===== config.mk =====
export PLATFORM = asap7
export DESIGN_NAME = fetch_unit
export DESIGN_NICKNAME = d
export VERILOG_FILES = /design/src/rtl/fetch_unit_pkg.sv /design/src/rtl/fetch_fifo.sv /design/src/rtl/fetch_unit.sv
export SDC_FILE = /design/constraint.sdc
export NUM_CORES = 1
export LEC_CHECK = 0
export BUFFER_PORTS_ARGS = -buffer_cell BUFx2_ASAP7_75t_R
export CORE_AREA = 3 3 24.5 19.3
export CORNER = BC
export CTS_CLUSTER_DIAMETER = 10
export CTS_CLUSTER_SIZE = 10
export DETAILED_ROUTE_END_ITERATION = 10
export DIE_AREA = 0 0 27.5 22.3
export PLACE_DENSITY = 0.78
export SKIP_LAST_GASP = 1
export SLEW_MARGIN = 10
export SYNTH_ARGS = -nofsm -noshare
export SYNTH_HDL_FRONTEND = slang
export SYNTH_SLANG_ARGS = --single-unit

===== constraint.sdc =====
# times in ps, capacitances in fF
create_clock -name clk -period 200 [get_ports clk]
set_input_delay 40 -clock clk [delete_from_list [all_inputs] [get_ports clk]]
set_output_delay 40 -clock clk [all_outputs]
set_load 1 [all_outputs]

===== src/rtl/fetch_unit_pkg.sv =====
// Shared constants for the instruction-fetch stage: reset PC, NOP encoding
// and the RV32I base opcodes that if_opcode is checked against.
package fetch_unit_pkg;

   localparam logic [31:0] RESET_PC_DEFAULT = 32'h0000_0000;
   localparam logic [31:0] NOP_INSTR        = 32'h0000_0013;

   typedef enum logic [6:0] {
      OPCODE_LOAD   = 7'b0000011,
      OPCODE_OP_IMM = 7'b0010011,
      OPCODE_AUIPC  = 7'b0010111,
      OPCODE_STORE  = 7'b0100011,
      OPCODE_OP     = 7'b0110011,
      OPCODE_LUI    = 7'b0110111,
      OPCODE_BRANCH = 7'b1100011,
      OPCODE_JALR   = 7'b1100111,
      OPCODE_JAL    = 7'b1101111,
      OPCODE_SYSTEM = 7'b1110011
   } opcode_e;

   function automatic logic [6:0] opcode_of(input logic [31:0] instr);
      return instr[6:0];
   endfunction

endpackage


===== src/rtl/fetch_fifo.sv =====
// Small synchronous FIFO with flush; used for the instruction buffer and
// for the shadow queue of outstanding request addresses.
module fetch_fifo
   import fetch_unit_pkg::*;
#(
   parameter int DEPTH = 2,
   parameter int WIDTH = 32,
   localparam int AW = $clog2(DEPTH),
   localparam int CW = AW + 1
) (
   input  logic             clk,
   input  logic             rst,
   input  logic             push_i,
   input  logic             pop_i,
   input  logic             flush_i,
   input  logic [WIDTH-1:0] data_i,
   output logic [WIDTH-1:0] data_o,
   output logic [CW-1:0]    count_o,
   output logic             full_o,
   output logic             empty_o
);

   logic [WIDTH-1:0] mem_q [DEPTH];
   logic [AW-1:0]    rd_q, rd_d, wr_q, wr_d;
   logic [CW-1:0]    count_q, count_d;
   logic             do_push, do_pop;

   assign full_o  = (count_q == CW'(DEPTH));
   assign empty_o = (count_q == '0);
   assign count_o = count_q;
   assign data_o  = mem_q[rd_q];

   // A flush wins over anything else requested in the same cycle.
   assign do_push = push_i && !full_o && !flush_i;
   assign do_pop  = pop_i && !empty_o && !flush_i;

   always_comb begin
      rd_d    = rd_q;
      wr_d    = wr_q;
      count_d = count_q;
      if (flush_i) begin
         rd_d    = '0;
         wr_d    = '0;
         count_d = '0;
      end else begin
         if (do_push) wr_d = wr_q + AW'(1);
         if (do_pop)  rd_d = rd_q + AW'(1);
         case ({do_push, do_pop})
            2'b10:   count_d = count_q + CW'(1);
            2'b01:   count_d = count_q - CW'(1);
            default: count_d = count_q;
         endcase
      end
   end

   always_ff @(posedge clk or posedge rst) begin
      if (rst) begin
         rd_q    <= '0;
         wr_q    <= '0;
         count_q <= '0;
      end else begin
         rd_q    <= rd_d;
         wr_q    <= wr_d;
         count_q <= count_d;
      end
   end

   always_ff @(posedge clk) begin
      if (do_push) mem_q[wr_q] <= data_i;
   end

endmodule


===== src/rtl/fetch_unit.sv =====
// RV32I instruction-fetch stage: owns the PC, issues word fetches under a
// credit limit, buffers responses in order and handles redirects.
module fetch_unit
   import fetch_unit_pkg::*;
#(
   parameter int              XLEN     = 32,
   parameter logic [XLEN-1:0] RESET_PC = XLEN'(RESET_PC_DEFAULT),
   parameter int              DEPTH    = 2
) (
   input  logic            clk,
   input  logic            rst,
   output logic            imem_req_valid,
   input  logic            imem_req_ready,
   output logic [XLEN-1:0] imem_req_addr,
   input  logic            imem_rsp_valid,
   input  logic [31:0]     imem_rsp_data,
   input  logic            redirect_valid,
   input  logic [XLEN-1:0] redirect_pc,
   output logic            if_valid,
   input  logic            if_ready,
   output logic [31:0]     if_instr,
   output logic [XLEN-1:0] if_pc,
   output logic [6:0]      if_opcode
);

   localparam int CW = $clog2(DEPTH) + 1;
   localparam int EW = XLEN + 32;

   logic [XLEN-1:0] pc_q, pc_d;
   logic [CW-1:0]   drop_q, drop_d;
   logic [CW-1:0]   outstanding, fifo_count;
   logic [CW:0]     credit_used;
   logic            req_fire, rsp_keep, if_pop;
   logic            fifo_full, fifo_empty;
   logic            shadow_full, shadow_empty;
   logic [XLEN-1:0] rsp_pc;
   logic [EW-1:0]   head;
   logic            unused_bits;

   assign unused_bits = ^{redirect_pc[1:0], shadow_full, shadow_empty};

   assign credit_used    = {1'b0, fifo_count} + {1'b0, outstanding};
   assign imem_req_valid = !rst && !redirect_valid && (credit_used < (CW+1)'(DEPTH));
   assign imem_req_addr  = pc_q;
   assign req_fire       = imem_req_valid && imem_req_ready;
   assign rsp_keep       = imem_rsp_valid && (drop_q == '0) && !redirect_valid;

   assign if_valid  = !fifo_empty;
   assign if_pop    = if_valid && if_ready;
   assign if_pc     = head[EW-1:32];
   assign if_instr  = head[31:0];
   assign if_opcode = opcode_of(head[31:0]);

   // drop counts responses still owed for requests issued before a redirect.
   always_comb begin
      pc_d   = pc_q;
      drop_d = drop_q;
      if (redirect_valid) begin
         pc_d   = {redirect_pc[XLEN-1:2], 2'b00};
         drop_d = outstanding - CW'(imem_rsp_valid);
      end else begin
         if (req_fire) pc_d = pc_q + XLEN'(4);
         if (imem_rsp_valid && (drop_q != '0)) drop_d = drop_q - CW'(1);
      end
   end

   always_ff @(posedge clk or posedge rst) begin
      if (rst) begin
         pc_q   <= {RESET_PC[XLEN-1:2], 2'b00};
         drop_q <= '0;
      end else begin
         pc_q   <= pc_d;
         drop_q <= drop_d;
      end
   end

   // The shadow queue is never flushed: its occupancy is the outstanding count.
   fetch_fifo #(.DEPTH(DEPTH), .WIDTH(XLEN)) u_shadow (
      .clk     (clk),
      .rst     (rst),
      .push_i  (req_fire),
      .pop_i   (imem_rsp_valid),
      .flush_i (1'b0),
      .data_i  (pc_q),
      .data_o  (rsp_pc),
      .count_o (outstanding),
      .full_o  (shadow_full),
      .empty_o (shadow_empty)
   );

   fetch_fifo #(.DEPTH(DEPTH), .WIDTH(EW)) u_ibuf (
      .clk     (clk),
      .rst     (rst),
      .push_i  (rsp_keep),
      .pop_i   (if_pop),
      .flush_i (redirect_valid),
      .data_i  ({rsp_pc, imem_rsp_data}),
      .data_o  (head),
      .count_o (fifo_count),
      .full_o  (fifo_full),
      .empty_o (fifo_empty)
   );

   a_no_push_when_full: assert property (@(posedge clk) disable iff (rst) !(rsp_keep && fifo_full));

endmodule


== After elaboration in Yosys (flattened, before gate mapping) ==
Memory sizes are Yosys's and may differ from the RTL's.
Cells that the tools add are included.
W data, S select, Z words.

* Add/sub/neg operators: 12
* Multipliers: 0
* Div/mod/pow operators: 0
* $lt $le $gt $ge: 1
* Eq/ne operators: 6
* Shift operators: 0
* Mux-type cells: 15
* Bitwise gates (word level): 0
* Reduce and logical (&&, ||, !) cells: 29

{| class="wikitable"
|+ Operators by type and width
! operator !! number
|-
| $mux W32 || 2
|-
| $add A32 B3 Y32 const B || 1
|-
| $logic_and A1 B1 Y1 || 13
|-
| $reduce_bool A2 Y1 || 6
|-
| $eq A2 B2 Y1 const B || 4
|-
| $mux W1 || 8
|-
| $pmux W2 S2 || 2
|-
| $logic_not A1 Y1 || 6
|-
| $logic_not A2 Y1 || 3
|-
| $mux W2 || 3
|-
| $sub A2 B1 Y2 const B || 3
|-
| $add A1 B1 Y1 const B || 4
|-
| $add A2 B1 Y2 const B || 2
|-
| $eq A2 B1 Y1 const B || 2
|-
| $add A2 B2 Y3 || 1
|-
| $lt A3 B2 Y1 const B || 1
|-
| $reduce_bool A3 Y1 || 1
|-
| $sub A2 B1 Y2 || 1
|}

* Register bits: 42
* Bits in latches: 0
* RAM bits: 192
* Memory bits (read-only): 0
* Input port bits: 70
* Output and inout bits: 105
* Logic and storage cells: 73
* Memories: 2

{| class="wikitable"
|+ Memories
! memory !! words !! bits a word !! read ports !! clocked after Yosys merged registers in !! write ports !! line !! text
|-
| u_ibuf.mem_q || 2 || 64 || 1 || 0 || 1 || fetch_fifo.sv:23 || <nowiki>logic [WIDTH-1:0] mem_q [DEPTH];</nowiki>
|-
| u_shadow.mem_q || 2 || 32 || 1 || 0 || 1 || fetch_fifo.sv:23 ||
|}

== Logic depth before layout (Yosys ltp) ==
Gate-level depths: netlist of run 1.

* Depth after elaboration: 8
* Depth in mapped cells: 9
* Gate-level depth less buffers: 5

== Modules after synthesis ==
Synthesis of run 1 repeated with hierarchy kept, for this count alone.

* Cell total of the unflattened synthesis: 1,317
* Area total of the unflattened synthesis: 167.903 µm²

{| class="wikitable"
|+ By module, submodules not included
! module !! instances !! cells an instance !! area each (µm²) !! sequential area each (µm²)
|-
| fetch_fifo at u_ibuf || 1 || 667 || 87.203 || 38.841
|-
| fetch_fifo at u_shadow || 1 || 380 || 46.219 || 20.179
|-
| fetch_unit || 1 || 270 || 34.482 || 12.131
|}

== Least setup slack after synthesis of run 1 ==
OpenSTA, ideal clock, no wires.

* Path type: reg2reg
* Start point: register pc_q[2], in the netlist imem_req_addr[2]
* End point: register pc_q[27], in the netlist imem_req_addr[27]
* Setup time: 14.5 ps
* Arrival time: 222.1 ps
* Required time: 185.5 ps
* Path slack: -36.6 ps
* Cell stages (with the launch flop): 8
* Path buffers: 2
* Clock period less this slack: 236.6 ps
* Cell sequence: DFFASRHQNx1 OR4x1 BUFx6f OR5x2 BUFx6f NOR2x1 AND5x1 OR3x2

* Cells in the longest elaborated chain, start to end: 3

{| class="wikitable"
|+ RTL lines
! element !! line !! text
|-
| start, declared || fetch_unit.sv:29 || <nowiki>logic [XLEN-1:0] pc_q, pc_d;</nowiki>
|-
| start signal, assigned || fetch_unit.sv:69 || <nowiki>pc_q <= {RESET_PC[XLEN-1:2], 2'b00};</nowiki>
|-
| start signal, assigned || fetch_unit.sv:72 || <nowiki>pc_q <= pc_d;</nowiki>
|-
| $add A32 B3 Y32 || fetch_unit.sv:62 || <nowiki>if (req_fire) pc_d = pc_q + XLEN'(4);</nowiki>
|-
| $mux W32 || fetch_unit.sv:62 ||
|-
| $mux W32 || fetch_unit.sv:58 || <nowiki>if (redirect_valid) begin</nowiki>
|}

No other way between the ends. The select of a mux whose other input is x is not followed.
A chain may end at the register's enable or synchronous reset.

== Final worst setup path of run 1 ==
* Start point: register u_ibuf.rd_q
* End point: output if_pc[29]

* Cells in the longest elaborated chain, start to end: 1

{| class="wikitable"
|+ RTL lines
! element !! line !! text
|-
| start, declared || fetch_fifo.sv:24 || <nowiki>logic [AW-1:0] rd_q, rd_d, wr_q, wr_d;</nowiki>
|-
| start signal, assigned || fetch_fifo.sv:62 || <nowiki>rd_q <= rd_d;</nowiki>
|-
| $mem_v2 Z2 W64 || n/a ||
|-
| end, declared || fetch_unit.sv:22 || <nowiki>output logic [XLEN-1:0] if_pc,</nowiki>
|}

No other way between the ends.

==> results of run 1 <==
==> layer usage <==
| metal | GRT usage [%] | wire length, um |
|---|---|---|
| M2 | 16.1 | 1420 |
| M3 | 13.6 | 1840 |
| M4 | 3.27 | 573 |
| M5 | 2.07 | 176 |
| M6 | 0 | 0 |
| M7 | 0 | 0 |
==> final cells by class <==
class                      count  area [um^2]
tie                           44         1.92
sequential                   224         68.8
clock buffer                  36         8.88
inverter                     139         6.87
timing repair buffer         448         43.3
tap                          118         3.44
clock inverter                 1        0.102
multi-input combinational    750         76.6
fill                        1579          131
==> worst min-delay path by stage <==
stage,endpoint,slack [ps],cells after the start
3_3_place_gp,u_ibuf.mem_q[1][37]$_DFFE_PP_,45,2
3_5_place_dp,u_ibuf.mem_q[1][45]$_DFFE_PP_,45,2
6_report,imem_req_addr[21]$_DFFE_PP0P_,2,3
5_1_grt,imem_req_addr[22]$_DFFE_PP0P_,1,3
4_1_cts,imem_req_addr[22]$_DFFE_PP0P_,0.3,3
2_1_floorplan,drop_q[0]$_DFFE_PP0P_,43,1
==> where the power goes <==
part	leakage, nW	internal, mW	switching [mW]
clock network	8.76	1.22	0.705
logic	107	2.00	1.32
registers	31.4	2.92	0.607
==> flip-flops by register name, indices dropped and copies added (netlist names) <==
name,flops
drop_q,2
u_shadow.mem_q,60
u_shadow.rd_q,1
u_ibuf.rd_q,1
u_shadow.count_o,2
u_ibuf.wr_q,1
u_ibuf.count_o,2
u_ibuf.mem_q,124
imem_req_addr,30
u_shadow.wr_q,1
==> metrics by stage <==
stage / area, um^2 / instances / setup slack [ps]
finish: 210 / 1760 / -49.6
global route: 210 / 1760 / -56.9
CTS: 200 / 1720 / -50.0
detailed placement: 174 / 1538 / -30.6
global placement: 174 / 1538 / -28.1
floorplan: 157 / 1253 / -32.3
==> synthesized netlist by cell type (all sizes together) <==
cell type	count
AO221	4
XNOR2	5
OR5	2
AND2	5
DFFHQN	184
BUF	97
XOR2	1
INV	139
AOI211	1
OR2	13
AND4	8
TIEHI	1
AO32	17
OA21	222
NOR2	83
AO22	7
AO21	101
OAI21	1
NAND2	193
OR4	11
OR3	56
AND3	3
DFFASRHQN	40
OA211	10
AND5	4
NOR3	1
TIELO	1
AOI21	1
==> worst max-delay path: stages, from the launching register on <==
cell         delay, ps
DFFASRHQNx1         49
BUFx6f              23
BUFx6f              21
NAND2x1             10
OA21x2              16
BUFx2               13
==> timing repair <==
item                       in CTS  in global routing
hold buffers                   96                  1
pin swaps                      41                 48
hold endpoints to repair       94                  1
setup endpoints to repair     178                219
cloned                         11                 13
setup buffers                  39                 32
gates resized for setup       138                160
==> logic make-up (layout without fill, tap and decap cells) <==
kind of cell / after synthesis / after routing / share of synthesized area, %
AND/OR/NAND/NOR: 379 / 380 / 22.0
AO/OA/AOI/OAI: 364 / 364 / 23.8
buffers and inverters: 236 / 624 / 8.69
flip-flops: 224 / 224 / 44.8
XOR/XNOR: 6 / 6 / 0.627
other: 2 / 44 / 0.0570
==> summary.md, run 1 <==
| Metric | Value |
|---|---|
| Tcrit/Tclk final | 125% |
| Area growth syn-to-layout | 36.8% |
| Most frequent cells in the layout | 242 x BUFx2, 222 x OA21x2, 184 x DFFHQNx1 |
| Worst-Margin Slew | 80.3 ps |
| Clk Latency, worst-skew pair | 71 ps |
| Vias in the first global route | 11000 |
| Final Util | 61.5% |
| I/O pin cnt | approximately 180 |
| CP startpoint kind | flop |
| CTS tree | done |
| Failing checks | negative setup slack |
| Worst R2R Setup Slack | -23 ps |
| Hold WS | approximately 2.5 ps |
| Peak Freq | 4010 MHz |
| CP Class | reg2out |
| Synth top area share | 35.0% |
| Largest cells by area after synthesis | DFFHQNx1 35%, OA21x2 15%, NAND2x1 11% |
| Remaining DRCs | 0 |
| CTS buffer count | 26 |
| Worst Setup End Kind | primary output |
| Vias | 12100 |
| DRT Pass-1 Iters | 4 |
| Commonest non-fill, non-tap cell in the layout | BUFx2 |
| Reg2Reg Depth | 9 |
| Pwr/cell area | 41800 nW/um^2 |
| Sequential area share after synthesis | 44.8% |
| Proportion of layout cells with a drive suffix above 1 | approximately 53% |
| Status | complete, but fails checks |
| Max VDD drop | 16.8 mV |
| Syn_area_per_cell | 0.127 um^2 |
| RSZ-0062 raised after global routing | yes |
| DRT Wirelength | 4010 um |
| Clk root buf | BUFx8 |
| Endpoints failing setup | 200 |
| Worst EP arrival | 210 ps |
| GR Util All Layers | 7.16% |
| Critical Path Source | u_ibuf.rd_q$_DFFE_PP0P_ |
| Clk sinks | about 220 |
| Initial Util | 44.9% |
| CP Capture Point | if_pc[29] |
| DP HPWL | roughly 2700 um |
| Cells after synthesis | 1211 |
| WP data required | 160 ps |
| Max-slew violation count | 0 |
| First-pass GRT wire length | 5830 um |
| Global placer's final weighted congestion | between 0.5 and 0.6 |
| Hold path startpoint | redirect_pc[21] |
| Max-Cap Viols | 0 |
| WL per Instance | 2.28 um |
| RR Startpoint | u_ibuf.count_o[0]$_DFFE_PP0P_ |
| Reg2reg end | imem_req_addr[26]$_DFFE_PP0P_ |
| Crit path max fanout | 15 |
| Die width | 27.5 um |
| Final hold viol count | 0 |
| Seq cells post-synth | roughly 220 |
| Grt total ovfl | 0 |
| DR iter-0 viols | between 200 and 250 |
| Clk buf depth | 3 |
| Clock Pin Slew Worst Setup and Hold Paths | 9 ps |
| Final min period | 250 ps |
| Count of different cell masters after synthesis | 33 |
| Die ar. | slightly above 600 um^2 |
| # H-tree levels | 1 |
| Pin count of the biggest net entering global routing | 43 |
| Final setup TNS | -4666 ps |
| Die H | 22.3 um |
| Max_slew headroom | 74.9% |
| Cell area after synthesis | 153 um^2 |
| Via/cell ratio | ~6.9 |
| Worst hold path type | in2reg |
| Rows | 59 |
| Routed Antenna Nets | 0 |
| Leak pwr | 147 nW |
| Clock Skew | 7.35 ps |
| Final setup margin | -49.6 ps |
| Area leader, netlist | DFFHQNx1 |
| Core area | ~340 um^2 |
| Synth warnings | 1 |
| PortBufs | 168 |
| Power Total | 8.78 mW |
| Ant. Diodes | 0 |
| Final Net Count | about 1700 |
Note: power is estimated with default switching activity, not from simulation.
==> run 2, diff against run 1 <==
- CORE_AREA: 3 3 24.5 19.3 -> 1 1 22.5 17.3
- DIE_AREA: 0 0 27.5 22.3 -> 0 0 23.5 18.3
==> run 2 against run 1 <==
Largest cell class unchanged. Sequential cell count unchanged. The run still ends with negative setup slack unresolved. Routed wire length down 10%. Final cell count down 0.63%. Count of clock-buffer cells in the layout up 1. Utilization down 2.2 points. Fmax up 0.28%. Global-route usage up 2.0 points.
==> summary.md, run 2 (synthesized netlist as in run 1, its figures left out) <==
| Metric | Value |
|---|---|
| # H-tree levels | 1 |
| Ant. Diodes | 0 |
| GR Util All Layers | between 9 and 10% |
| Worst Setup End Kind | primary output |
| Max-slew violation count | 0 |
| Routed Antenna Nets | 0 |
| Peak Freq | 4020 MHz |
| Tcrit/Tclk final | 124% |
| CP startpoint kind | flop |
| Max-Cap Viols | 0 |
| Worst EP arrival | 209 ps |
| RSZ-0062 raised after global routing | yes |
| Clk sinks | 224 |
| WP data required | approximately 160 ps |
| Worst hold path type | in2reg |
| Area growth syn-to-layout | 34.1% |
| Final setup margin | -48.9 ps |
| Max VDD drop | ~18 mV |
| Global placer's final weighted congestion | 0.545 |
| Clk root buf | BUFx8 |
| Remaining DRCs | 0 |
| CTS buffer count | 26 |
| Max reg flops | 124 |
| WL per Instance | 2.05 um |
| Grt total ovfl | 0 |
| Vias in the first global route | 10800 |
| DP HPWL | 2240 um |
| Clk buf depth | 3 |
| DRT Pass-1 Iters | 4 |
| Clk pwr share | between 20 and 25% |
| CP Class | reg2out |
| Place WS | -9.40 ps |
| Clk Latency, worst-skew pair | 70 ps |
| Final setup TNS | -3676 ps |
| Final hold viol count | 0 |
| Status | complete, but fails checks |
| Pin count of the biggest net entering global routing | 62 |
| PortBufs | 168 |
| Sequential Power Share | 40.2% |
| I/O pin cnt | 175 |
| CTS tree | done |
| Worst-Margin Slew | 85.8 ps |
| Via/cell ratio | 6.90 |
| Pwr/cell area | 42200 nW/um^2 |
| First-pass GRT wire length | 5290 um |
| Max_slew headroom | 73.2% |
| Final Net Count | approximately 1700 |
| Initial Util | 44.2% |
| Register bank with the most flops | u_ibuf.mem_q |
| DRT Wirelength | between 3000 and 4000 um |
| Clock Skew | about 6.4 ps |
| Proportion of layout cells with a drive suffix above 1 | 50.8% |
| Leak pwr | 140 nW |
| Die ar. | ~430 um^2 |
| Internal Power | ~6.1 mW |
| Crit path max fanout | 10 |
| Die H | 18.3 um |
| Rows | 60 |
| Failing checks | negative setup slack |
| Endpoints failing setup | 149 |
| Clock Pin Slew Worst Setup and Hold Paths | 9 ps |
| Net Sw Frac | 29.7% |
| Die width | 23.5 um |
| Combinational share of power | 37.5% |
| Final min period | ~250 ps |
| Most frequent cells in the layout | 246 x BUFx2, 222 x OA21x2, 184 x DFFHQNx1 |
| Commonest non-fill, non-tap cell in the layout | BUFx2 |
| Psw | 2.58 mW |
| DR iter-0 viols | approximately 220 |
| Vias | 12100 |
| Core area | around 350 um^2 |
==> run 2: cell types whose count changed in the layout (fill, tap and decap cells not counted), sizes merged <==
cell / before / now
BUF: 484 / 471
==> run 2: final cells by class <==
class,count,area [um^2]
tie cells,44,1.92
multi-input cells,750,75.4
clock buffers,37,9.00
inverters,139,6.84
clock inverters,1,0.0729
repair buffers,434,40.3
fillers,1554,141
well taps,120,3.50
flip-flops and latches,224,68.8
==> run 2: what timing repair did <==
action,in CTS,in global routing
resized for setup,80,137
setup buffers,13,40
hold buffers,95,2
cloned,6,22
pin swaps,18,30
hold endpoints to repair,118,2
setup endpoints to repair,114,197
==> run 2: final timing paths <==
path                                                  to                          from  cells past startpoint  slack (ps)
hold reg to reg             u_ibuf.mem_q[1][2]$_DFFE_PP_  u_ibuf.mem_q[1][2]$_DFFE_PP_                      2          45
setup / recovery                                if_pc[6]       u_ibuf.rd_q$_DFFE_PP0P_                      6         -49
hold / removal             imem_req_addr[24]$_DFFE_PP0P_               redirect_pc[24]                      3           4
max in group asynchronous  imem_req_addr[20]$_DFFE_PP0P_                           rst                      4         166
min in group asynchronous   imem_req_addr[3]$_DFFE_PP0P_                           rst                      4          11
setup reg to reg           imem_req_addr[29]$_DFFE_PP0P_  imem_req_addr[5]$_DFFE_PP0P_                      6         -19
==> run 2: worst max-delay path, cell delays in order, from the launching register on <==
cell and delay [ps]:
DFFASRHQNx1 38, BUFx3 19, BUFx6f 19, BUFx12f 17, NAND2x1 9, OA21x2 18, BUFx2 14
==> run 2: stage by stage <==
stage / utilization [%] / total power, mW / cell area (um^2) / instances / hold WS (ps)
final: 59.3 / 8.70 / 206 / 1749 / 3.96
after global routing: 59.3 / 8.95 / 206 / 1749 / 0.201
after CTS: 56.0 / 8.48 / 194 / 1688 / 0.158
after detailed placement: 50.1 / 6.43 / 174 / 1536 / 44.6
after global placement: 50.1 / 6.40 / 174 / 1536 / 44.7
after floorplan: - / 5.85 / 157 / 1253 / 42.9
==> run 2: power by group through the flow <==
stage / clock network (mW) / logic (mW) / registers, mW
after floorplan: 0 / 2.42 / 3.43
after global placement: 0 / 2.94 / 3.46
after detailed placement: 0 / 2.96 / 3.47
after CTS: 1.95 / 3.08 / 3.44
after global routing: 2.01 / 3.41 / 3.53
final: 1.94 / 3.26 / 3.50
==> run 2: metal layers <==
layer	track usage, %	vias up	routed length (um)
M7	0	-	0
M6	0	0	0
M5	2.27	0	131
M4	2.94	149	424
M3	17.3	779	1660
M2	22.5	6432	1370
M1	-	4715	-
